**config.mk**
```make
export PLATFORM = asap7
export DESIGN_NAME = mark_leaf_seq_flat
export DESIGN_NICKNAME = d
export VERILOG_FILES = /design/src/rtl/mark_pkg.sv /design/src/rtl/mark_leaf_seq_if.sv /design/src/rtl/mark_dist_check.sv /design/src/rtl/mark_leaf_seq.sv /design/src/flat_wrapper.sv
export SDC_FILE = /design/constraint.sdc
export NUM_CORES = 2
export LEC_CHECK = 0
export BUFFER_PORTS_ARGS = -buffer_cell BUFx2_ASAP7_75t_R
export CAP_MARGIN = 20
export CORE_ASPECT_RATIO = 2
export CORE_UTILIZATION = 25
export CORNER = TC
export CTS_CLUSTER_DIAMETER = 25
export DETAILED_ROUTE_END_ITERATION = 12
export PLACE_DENSITY_LB_ADDON = 0.25
export SETUP_SLACK_MARGIN = 20.0
export SLEW_MARGIN = 25
export SYNTH_ARGS = -nofsm -noshare
export SYNTH_HDL_FRONTEND = slang
export SYNTH_SLANG_ARGS = --single-unit
```
**constraint.sdc**
```tcl
# times in ps, capacitances in fF
create_clock -name clock -period 984 [get_ports clock]
set_input_delay 98.4 -clock clock [delete_from_list [all_inputs] [get_ports clock]]
set_output_delay 98.4 -clock clock [all_outputs]
set_load 5 [all_outputs]
```
**src/rtl/mark_pkg.sv**
```systemverilog
// Shared definitions for the Golomb ruler mark evaluators: default widths,
// FSM state encoding and the marks_in slice helper.
package mark_pkg;

  localparam int unsigned W_DEF        = 9;
  localparam int unsigned LW_DEF       = 7;
  localparam int unsigned MAXVALUE_DEF = 500;
  localparam int unsigned MARKS_MAX    = 1024;

  typedef enum logic [1:0] {
    ST_IDLE,
    ST_STEP,
    ST_CHECK,
    ST_REPORT
  } state_e;

  // m[0] sits in the most significant slice, m[npos] in the least significant.
  function automatic logic [31:0] mark_slice(input logic [MARKS_MAX-1:0] flat,
                                             input int unsigned         w,
                                             input int unsigned         npos,
                                             input int unsigned         i);
    return 32'(flat >> ((npos - i) * w)) & ((32'd1 << w) - 32'd1);
  endfunction

endpackage

```
**src/rtl/mark_leaf_seq_if.sv**
```systemverilog
// Request/response bundle between the search controller and a last-mark evaluator.
interface mark_leaf_seq_if #(
    parameter int W            = 9,
    parameter int LW           = 7,
    parameter int NUMPOSITIONS = 5,
    parameter int MAXVALUE     = 500,
    parameter int CW           = 16
) ();

    logic                           start;
    logic                           load;
    logic [W-1:0]                   resetvalue;
    logic [W-1:0]                   startvalue;
    logic [W-1:0]                   limit;
    logic [LW-1:0]                  enabled;
    logic [MAXVALUE:0]              distances;
    logic [(NUMPOSITIONS+1)*W-1:0]  marks_in;

    logic                           ready;
    logic                           done;
    logic [W-1:0]                   val;
    logic [LW-1:0]                  nextEnabled;
    logic                           success;
    logic [CW-1:0]                  found_count;

    modport master (
        output start, load, resetvalue, startvalue, limit, enabled, distances, marks_in,
        input  ready, done, val, nextEnabled, success, found_count
    );

    modport slave (
        input  start, load, resetvalue, startvalue, limit, enabled, distances, marks_in,
        output ready, done, val, nextEnabled, success, found_count
    );

endinterface

```
**src/rtl/mark_dist_check.sv**
```systemverilog
// Registered difference hash with a single-cycle conflict test of val-mark
// against the sampled distance set and the differences already accepted.
module mark_dist_check #(
    parameter int W        = 9,
    parameter int MAXVALUE = 500
) (
    input  logic              clock,
    input  logic              reset,
    input  logic              clear_i,
    input  logic              set_i,
    input  logic [W-1:0]      val_i,
    input  logic [W-1:0]      mark_i,
    input  logic [MAXVALUE:0] dist_i,
    output logic              conflict_o
);

    localparam int unsigned IW = $clog2(MAXVALUE + 1);

    logic [MAXVALUE:0] hash_q, hash_d;
    logic [W-1:0]      diff;
    logic              in_range;
    logic [IW-1:0]     idx;

    // NOTE: every variable written in a combinational block gets a default first, so no latch is inferred.
    always_comb begin
        diff       = val_i - mark_i;
        in_range   = 32'(diff) <= 32'(MAXVALUE);
        idx        = in_range ? IW'(diff) : '0;
        conflict_o = (mark_i >= val_i) || !in_range || dist_i[idx] || hash_q[idx];
    end

    always_comb begin
        hash_d = hash_q;
        if (clear_i) begin
            hash_d = '0;
        end else if (set_i) begin
            hash_d[idx] = 1'b1;
        end
    end

    // NOTE: the hash is a flop array, not RAM, so it is cleared by reset like any other state.
    always_ff @(posedge clock or negedge reset) begin
        if (!reset) begin
            hash_q <= '0;
        end else begin
            hash_q <= hash_d;
        end
    end

endmodule

```
**src/rtl/mark_leaf_seq.sv**
```systemverilog
// Sequential last-mark evaluator: steps the final mark, checks one earlier mark
// per cycle and reports success, stay or backtrack through a start/done handshake.
module mark_leaf_seq
    import mark_pkg::*;
#(
    parameter int W            = W_DEF,
    parameter int LW           = LW_DEF,
    parameter int LEVEL        = 5,
    parameter int NUMPOSITIONS = 5,
    parameter int MAXVALUE     = MAXVALUE_DEF,
    parameter int AUTO_ADVANCE = 0,
    parameter int CW           = 16
) (
    input logic             clock,
    input logic             reset,
    mark_leaf_seq_if.slave  bus
);

    localparam int unsigned MW = (NUMPOSITIONS + 1) * W;

    state_e            state_q, state_d;
    logic [W-1:0]      val_q, val_d;
    logic [W-1:0]      limit_q, limit_d;
    logic [LW-1:0]     next_en_q, next_en_d;
    logic [LW-1:0]     idx_q, idx_d;
    logic              success_q, success_d;
    logic              pass_q, pass_d;
    logic [CW-1:0]     found_q, found_d;
    logic [MAXVALUE:0] dist_q, dist_d;
    logic [MW-1:0]     marks_q, marks_d;

    logic [W:0]        cand;
    logic [W-1:0]      mark_cur;
    logic              hash_clear;
    logic              hash_set;
    logic              conflict;

    assign mark_cur = W'(mark_slice(MARKS_MAX'(marks_q), W, NUMPOSITIONS, 32'(idx_q)));
    assign cand     = (val_q == '0) ? {1'b0, bus.startvalue} : {1'b0, val_q} + (W+1)'(1);

    mark_dist_check #(
        .W        (W),
        .MAXVALUE (MAXVALUE)
    ) u_dist_check (
        .clock      (clock),
        .reset      (reset),
        .clear_i    (hash_clear),
        .set_i      (hash_set),
        .val_i      (val_q),
        .mark_i     (mark_cur),
        .dist_i     (dist_q),
        .conflict_o (conflict)
    );

    // NOTE: sequential state uses non-blocking assignments so every flop samples pre-edge values.
    always_ff @(posedge clock or negedge reset) begin
        if (!reset) begin
            state_q   <= ST_IDLE;
            val_q     <= '0;
            limit_q   <= '0;
            next_en_q <= LW'(LEVEL);
            idx_q     <= '0;
            success_q <= 1'b0;
            pass_q    <= 1'b0;
            found_q   <= '0;
            dist_q    <= '0;
            marks_q   <= '0;
        end else begin
            state_q   <= state_d;
            val_q     <= val_d;
            limit_q   <= limit_d;
            next_en_q <= next_en_d;
            idx_q     <= idx_d;
            success_q <= success_d;
            pass_q    <= pass_d;
            found_q   <= found_d;
            dist_q    <= dist_d;
            marks_q   <= marks_d;
        end
    end

    always_comb begin
        state_d    = state_q;
        val_d      = val_q;
        limit_d    = limit_q;
        next_en_d  = next_en_q;
        idx_d      = idx_q;
        success_d  = success_q;
        pass_d     = pass_q;
        found_d    = found_q;
        dist_d     = dist_q;
        marks_d    = marks_q;
        hash_clear = 1'b0;
        hash_set   = 1'b0;

        case (state_q)
            ST_IDLE: begin
                if (bus.load) begin
                    val_d     = bus.resetvalue;
                    next_en_d = bus.enabled;
                end else if (bus.start) begin
                    success_d = 1'b0;
                    state_d   = ST_STEP;
                    // A request for another level is passed through; STEP only delays it.
                    if (bus.enabled != LW'(LEVEL)) begin
                        pass_d    = 1'b1;
                        next_en_d = bus.enabled;
                    end else begin
                        pass_d  = 1'b0;
                        limit_d = bus.limit;
                        dist_d  = bus.distances;
                        marks_d = bus.marks_in;
                    end
                end
            end

            ST_STEP: begin
                if (pass_q) begin
                    state_d = ST_REPORT;
                end else if (cand[W] || (cand[W-1:0] > limit_q)) begin
                    val_d     = '0;
                    next_en_d = LW'(LEVEL - 1);
                    success_d = 1'b0;
                    state_d   = ST_REPORT;
                end else begin
                    val_d = cand[W-1:0];
                    if (LEVEL == 1) begin
                        success_d = 1'b1;
                        next_en_d = LW'(LEVEL);
                        state_d   = ST_REPORT;
                    end else begin
                        hash_clear = 1'b1;
                        idx_d      = LW'(1);
                        state_d    = ST_CHECK;
                    end
                end
            end

            ST_CHECK: begin
                if (!conflict) begin
                    hash_set = 1'b1;
                    if (idx_q == LW'(LEVEL - 1)) begin
                        success_d = 1'b1;
                        next_en_d = LW'(LEVEL);
                        state_d   = ST_REPORT;
                    end else begin
                        idx_d = idx_q + LW'(1);
                    end
                end else if (AUTO_ADVANCE != 0) begin
                    state_d = ST_STEP;
                end else begin
                    success_d = 1'b0;
                    next_en_d = LW'(LEVEL);
                    state_d   = ST_REPORT;
                end
            end

            ST_REPORT: begin
                if (success_q && !(&found_q)) begin
                    found_d = found_q + CW'(1);
                end
                state_d = ST_IDLE;
            end

            default: state_d = ST_IDLE;
        endcase
    end

    always_comb begin
        bus.ready       = (state_q == ST_IDLE);
        bus.done        = (state_q == ST_REPORT);
        bus.val         = val_q;
        bus.nextEnabled = next_en_q;
        bus.success     = success_q;
        bus.found_count = found_q;
    end

endmodule

```
**src/flat_wrapper.sv**
```systemverilog
// flat-port wrapper written by rule: the top's interface ports become plain ports
module mark_leaf_seq_flat import mark_pkg::*;
#(
    parameter int W            = W_DEF,
    parameter int LW           = LW_DEF,
    parameter int LEVEL        = 5,
    parameter int NUMPOSITIONS = 5,
    parameter int MAXVALUE     = MAXVALUE_DEF,
    parameter int AUTO_ADVANCE = 0,
    parameter int CW           = 16
)
  (clock, reset, bus_start, bus_load, bus_resetvalue, bus_startvalue, bus_limit, bus_enabled, bus_distances, bus_marks_in, bus_ready, bus_done, bus_val, bus_nextEnabled, bus_success, bus_found_count);
  mark_leaf_seq_if #(.W(W), .LW(LW), .NUMPOSITIONS(NUMPOSITIONS), .MAXVALUE(MAXVALUE), .CW(CW)) bus_i ();
  input logic clock;
  input logic reset;
  input wire logic [$bits(bus_i.start)-1:0] bus_start;
  input wire logic [$bits(bus_i.load)-1:0] bus_load;
  input wire logic [$bits(bus_i.resetvalue)-1:0] bus_resetvalue;
  input wire logic [$bits(bus_i.startvalue)-1:0] bus_startvalue;
  input wire logic [$bits(bus_i.limit)-1:0] bus_limit;
  input wire logic [$bits(bus_i.enabled)-1:0] bus_enabled;
  input wire logic [$bits(bus_i.distances)-1:0] bus_distances;
  input wire logic [$bits(bus_i.marks_in)-1:0] bus_marks_in;
  output wire logic [$bits(bus_i.ready)-1:0] bus_ready;
  output wire logic [$bits(bus_i.done)-1:0] bus_done;
  output wire logic [$bits(bus_i.val)-1:0] bus_val;
  output wire logic [$bits(bus_i.nextEnabled)-1:0] bus_nextEnabled;
  output wire logic [$bits(bus_i.success)-1:0] bus_success;
  output wire logic [$bits(bus_i.found_count)-1:0] bus_found_count;
  assign bus_i.start = bus_start;
  assign bus_i.load = bus_load;
  assign bus_i.resetvalue = bus_resetvalue;
  assign bus_i.startvalue = bus_startvalue;
  assign bus_i.limit = bus_limit;
  assign bus_i.enabled = bus_enabled;
  assign bus_i.distances = bus_distances;
  assign bus_i.marks_in = bus_marks_in;
  assign bus_ready = bus_i.ready;
  assign bus_done = bus_i.done;
  assign bus_val = bus_i.val;
  assign bus_nextEnabled = bus_i.nextEnabled;
  assign bus_success = bus_i.success;
  assign bus_found_count = bus_i.found_count;
  mark_leaf_seq #(.W(W), .LW(LW), .LEVEL(LEVEL), .NUMPOSITIONS(NUMPOSITIONS), .MAXVALUE(MAXVALUE), .AUTO_ADVANCE(AUTO_ADVANCE), .CW(CW)) u_core (.clock(clock), .reset(reset), .bus(bus_i));
endmodule
```
### Word level (Yosys, flattened, before mapping)

Index checks and enable logic that the tools add are counted.

| word-level totals | value |
|---|---|
| flip-flop bits (word level) | 1108 |
| input port bits | 593 |
| output and inout port bits | 35 |

| cells by class | value |
|---|---|
| add/sub/neg operators | 5 |
| multipliers | 1 |
| magnitude comparators | 5 |
| equal/unequal tests | 16 |
| shift-type cells | 1 |
| multiplexer cells | 47 |
| bitwise operators | 3 |
| reduce and logical (&&, ||, !) cells | 23 |

Operator list:

| kind | count |
|---|---|
| $mux 501 | 2 |
| $or 501x501->501 | 1 |
| $mux 7 | 11 |
| $shr 54x32->9 | 1 |
| $mux 9 | 4 |
| $mul 32x4->32 const B | 1 |
| $pmux 7 s3 | 1 |
| $bmux 1 s9 | 2 |
| $pmux 9 s2 | 1 |
| $add 16x1->16 const B | 1 |
| $mux 1 | 16 |
| $reduce_and 16->1 | 1 |
| $ne 2x2->1 const B | 7 |
| $pmux 7 s2 | 1 |
| $reduce_and 6->1 | 2 |
| $add 9x1->10 const B | 1 |
| $lt 9x10->1 const B | 1 |
| $mux 10 | 1 |
| $mux 2 | 5 |
| $demux 1 s9 | 1 |
| $ge 9x1->1 const B | 1 |
| $ge 9x9->1 | 1 |
| $gt 9x9->1 | 1 |
| $le 9x9->1 const B | 1 |
| 25 further kinds | 36 |

### Depth between registers and ports, before layout

| logic depth | value |
|---|---|
| depth after elaboration | 14 |
| depth in mapped cells | 34 |
| gate-level depth less buffers | 24 |

### Modules after synthesis

From an unflattened synthesis, not the netlist that was laid out.

| unflattened totals | value |
|---|---|
| cells, all modules | 6342 |
| area, all modules | 881.055 sq um |

Modules (own cells, without submodules):

| module | times used | cells each | area an instance (sq um) | sequential area each (sq um) |
|---|---|---|---|---|
| mark_dist_check | 1 | 3259 | 454.634 | 189.919 |
| mark_leaf_seq | 1 | 3083 | 426.421 | 230.102 |

### Least setup slack after synthesis

No wires, ideal clock.

| path | value |
|---|---|
| path type | flip-flop to flip-flop |
| from | register u_core.idx_q[3] |
| to | register u_core.u_dist_check.hash_q[1] |
| setup time | 27.6 ps |
| arrival time | 1031.4 ps |
| required time | 956.4 ps |
| setup slack | -75.0 ps |
| stages on the path, launching flop included | 31 |
| path buffers | 8 |
| cells stage by stage | DFFASRHQNx1 > BUFx6f > XNOR2x2 > XOR2x2 > BUFx2 > OR4x1 > OA211x2 > AO32x1 > OR2x2 > BUFx2 > FAx1 > AND3x1 > AO221x2 > AO221x1 > XOR2x2 > OR4x1 > OR3x1 > BUFx3 > BUFx4f > OA211x2 > AO32x1 > OR3x1 > AO222x2 > OA211x2 > AO211x2 > OR3x1 > BUFx3 > BUFx3 > OR3x2 > BUFx6f > OAI22x1 |

| on the way | value |
|---|---|
| cells in the longest elaborated chain, start to end | 13 |
| elaborated cells between the ends (all ways) | 26 |

RTL lines:

| item | RTL line | text |
|---|---|---|
| from (decl) | mark_leaf_seq.sv:25 | `logic [LW-1:0] idx_q, idx_d;` |
| from (signal assigned) | mark_leaf_seq.sv:73 | `idx_q <= idx_d;` |
| $sub 3x7->8 * | mark_pkg.sv:22 | `return 32'(flat >> ((npos - i) * w)) & ((32'd1 << w) - 32'd1);` |
| $mul 32x4->32 * | mark_pkg.sv:22 |  |
| $shr 54x32->9 * | mark_pkg.sv:22 |  |
| $sub 9x9->9 | mark_dist_check.sv:26 | `diff = val_i - mark_i;` |
| $le 9x9->1 | mark_dist_check.sv:27 | `in_range = 32'(diff) <= 32'(MAXVALUE);` |
| $mux 9 | mark_dist_check.sv:28 | `idx = in_range ? IW'(diff) : '0;` |
| $bmux 1 s9, or another cell as far along | mark_dist_check.sv:29 | `conflict_o = (mark_i >= val_i) \|\| !in_range \|\| dist_i[idx] \|\| hash_q[idx];` |
| $mux 1 (not written as such) / $logic_and 1x1->1 (equally long branches) | mark_dist_check.sv:29, mark_dist_check.sv:37 |  |
| $logic_or 1x1->1 / $mux 1 (equally long branches) | mark_dist_check.sv:29, mark_dist_check.sv:37 |  |
| $logic_or 1x1->1 / $demux 1 s9 (equally long branches) | mark_dist_check.sv:29, mark_dist_check.sv:37 |  |
| $mux 1 / $or 501x501->501 (equally long branches) | - |  |
| $mux 1 / $mux 501 (equally long branches) | mark_leaf_seq.sv:96, mark_dist_check.sv:36 |  |
| $reduce_bool 2->1 (no line) / $mux 501 (equally long branches) | - |  |
| to (signal assigned) | mark_dist_check.sv:46 | `hash_q <= hash_d;` |
| to (decl) | mark_dist_check.sv:19 | `logic [MAXVALUE:0] hash_q, hash_d;` |

Mark *: on every way between the ends. The rest lies on a longest branch, timed or not. The select of a mux whose other input is x is not followed.
A chain may end at the register's enable or synchronous reset.

### Worst setup path in the final report

| path | value |
|---|---|
| from | register u_core.idx_q[0] |
| to | register u_core.u_dist_check.hash_q[111] |

Same word-level chain as after synthesis.

==> impl_results.md <==
- Mapped Cells: 5592
- DR vias: 73.5k
- Total gr overflow: 0
- Worst skew pair latency: 119 ps
- Seq cells post-synth: 1108
- Placed wire-length estimate: 26100 µm
- Fin. max-slew vios: 0
- Final ANT Viol Nets: 0
- DR pass1 iterations: 5
- Most frequent cells in the layout: 1515 x BUFx2, 1108 x DFFASRHQNx1, 1108 x TIEHIx1
- Count of different cell masters after synthesis: 50
- Largest stage delay, worst path: 77 ps
- Die height: 85.4 µm
- Seq/Total Area, Yosys: 48.4%
- Post-Syn Area: 868 µm²
- Setup ws final: -120 ps
- Synth-to-layout area growth: 28.9%
- Routed Wire Length: 34900 µm
- Fmax: 0.906 GHz
- Clock Path Buffers: 3
- Num Clock Sinks: 1108
- Initial Utilization: 25.1%
- Vias in the first global route: 64.4k
- Nets: 9028
- Antenna diodes: 0
- Worst Setup End Kind: register
- Drc violations: 0
- Critical path's top delay family: compound AO/OA/AOI/OAI gates
- WP data arrival: 1184 ps
- CTS H-tree lvls: 2
- CP Data Required Time: 1065 ps
- Largest net degree at the start of global routing: 142
- Unrepaired setup endpoints after global routing: true
- Mean Syn Cell Area: 0.155 µm²
- Post-synth top flop: DFFASRHQNx1
- Final hold viol count: 0
- Gpl congestion: 0.631
- CTS Buf Count: 58
- Largest area contributor in the netlist: DFFASRHQNx1
- Die area: 3730 µm²
- Vias/cell: 7.94
- I/O Buffers: 627
- Synth async-reset ratio: 100%
- Synth warn: 1
- Clk root buf: BUFx16f
- Status: finished with violations
- Max-slew headroom: 4.70%
- Top-area cell type share of the netlist area: 48.4%
- Commonest non-fill, non-tap cell in the layout: BUFx2
- First-pass GRT wire length: 47200 µm
- Reg clk slew, reported paths: 25 ps
- Fill cell count: 15.8k
- Total of max-cap violations: 0
- Rows: 308
- Setup-failing EPs final: 517
- Design Area, Final: 1120 µm²
- Clk_skew: 18.1 ps
- Num ports: 628
- Core Box Area: 3460 µm²
- Layout cell share with drive strength beyond 1: 37.3%
- CTS tree: done
- Worst hold path type: input pin to register
- Final Cycle Share: 112%
- Buf/Inv on CP: 9
- DR WL/cell: 3.77 µm
- Post-layout min period: 1104 ps
- CP Launch Type: register
- Crit-path slowest cell: DFFASRHQNx1
- Failing checks: negative setup slack
- Placed inst area: 1020 µm²
- Area contributors post-synth: DFFASRHQNx1 48%, AO21x1 8.8%, OAI22x1 6.8%
- Gr usage total: 10.8%
- Worst Path Max Fanout: 15
- Worst path most repeated cell: BUFx6f
- Die width: 43.7 µm
- Crit Path Class: register to register
- Iter 0 DRT Violations: 1848
- Least-Margin Pin Slew: 305 ps
[layout make-up]
cell class / instances / area (µm²) / share of cell area, %
tie: 1108 / 48.5 / 4.33
inverter: 126 / 5.58 / 0.499
clock inverter: 33 / 4.37 / 0.391
multi-input combinational: 3823 / 402 / 35.9
timing repair buffer: 2209 / 189 / 16.9
tap: 771 / 22.5 / 2.01
clock buffer: 76 / 27.5 / 2.46
sequential: 1108 / 420 / 37.5
[logic make-up (layout without fill, tap and decap cells)]
family | count (synthesis) | in the layout | share of synthesized area [%]
AND/OR/NAND/NOR | 1615 | 1615 | 16.7
buffers and inverters | 660 | 2444 | 5.38
flip-flops | 1108 | 1108 | 48.4
adder cells (fa/ha/maj) | 13 | 13 | 0.205
other | 1 | 1108 | 0.00504
AO/OA/AOI/OAI | 2157 | 2157 | 28.7
XOR/XNOR | 38 | 38 | 0.705
[cell usage after synthesis (9+ instances only)]
cell         count
AO211x2         18
AO22x1          32
AOI22x1         12
AOI221x1        13
MAJx2           12
AND2x2         234
AO21x1         869
OA31x2           9
OA22x2          46
NAND3x1          9
AOI211x1        32
OR3x1          212
OA222x2         17
AND3x1         112
OAI22x1        407
XNOR2x2         32
OAI21x1         38
NAND2x1        165
AOI21x1        186
AND5x1           9
AND4x1          68
OA21x2         163
DFFASRHQNx1   1108
BUFx3           21
OA211x2        156
OR5x1           10
OR4x1           66
NOR2x1         611
AO221x1         87
AO32x1          54
BUFx6f          26
OR2x2          108
BUFx2          486
INVx1          122
[timing repair]
item                                   CTS  global route
cloned                                   3             0
hold buffers                           883             0
pin swaps                               21            13
setup buffers                           18             4
resized for setup                       37             9
setup endpoints to repair              517           517
endpoints found under the hold margin  592             0
[metrics by stage]
step                utilization (%)  hold WS, ps  setup slack [ps]  setup TNS [ps]  instances
finish                         32.3         20.0              -120          -49677       9254
CTS                            32.2       0.0931             -98.9          -42920       9243
detailed placement             29.3         56.3             -93.8          -39359       8230
global placement               29.3         56.0             -96.4          -40409       8230
global route                   32.3         6.64              -126          -54807       9254
floorplan                         -         53.9             -45.5          -19837       6699
[flip-flops by register name (all words and copies together) (netlist names)]
signal,flops
u_core.state_q,2
u_core.bus.success,1
u_core.idx_q,7
u_core.bus.found_count,16
u_core.limit_q,9
u_core.dist_q,501
u_core.marks_q,54
u_core.pass_q,1
u_core.bus.nextEnabled,7
u_core.u_dist_check.hash_q,501
u_core.bus.val,9
[worst paths after layout]
check,slack [ps],cells after the start,end,start
max reg2reg,-120,30,u_core.u_dist_check.hash_q[111]$_DFFE_PN0P_,u_core.idx_q[0]$_DFFE_PN0P_
min reg2reg,56,1,u_core.u_dist_check.hash_q[253]$_DFFE_PN0P_,u_core.u_dist_check.hash_q[253]$_DFFE_PN0P_
max,-120,30,u_core.u_dist_check.hash_q[111]$_DFFE_PN0P_,u_core.idx_q[0]$_DFFE_PN0P_
min,20,3,u_core.dist_q[462]$_DFFE_PN0P_,bus_distances[462]
min in group asynchronous,25,2,u_core.dist_q[418]$_DFFE_PN0P_,reset
max in group asynchronous,675,4,u_core.dist_q[71]$_DFFE_PN0P_,reset
[metal layers]
metal | track usage, % | wire length, µm | up-vias
M5 | 3.22 | 1620 | 8
M6 | 0.00167 | 4 | 4
M7 | 0.0308 | 12 | -
M1 | - | - | 24677
M2 | 23.1 | 12200 | 43160
M3 | 24.0 | 18300 | 4972
M4 | 2.10 | 2840 | 694
[worst min-delay path: stages]
cell    delay, ps
BUFx2          15
BUFx2          18
AO21x1         20
Power is left out: the tool's default activity adds up to more than one toggle a clock period on the data nets, which glitch-free logic cannot reach.
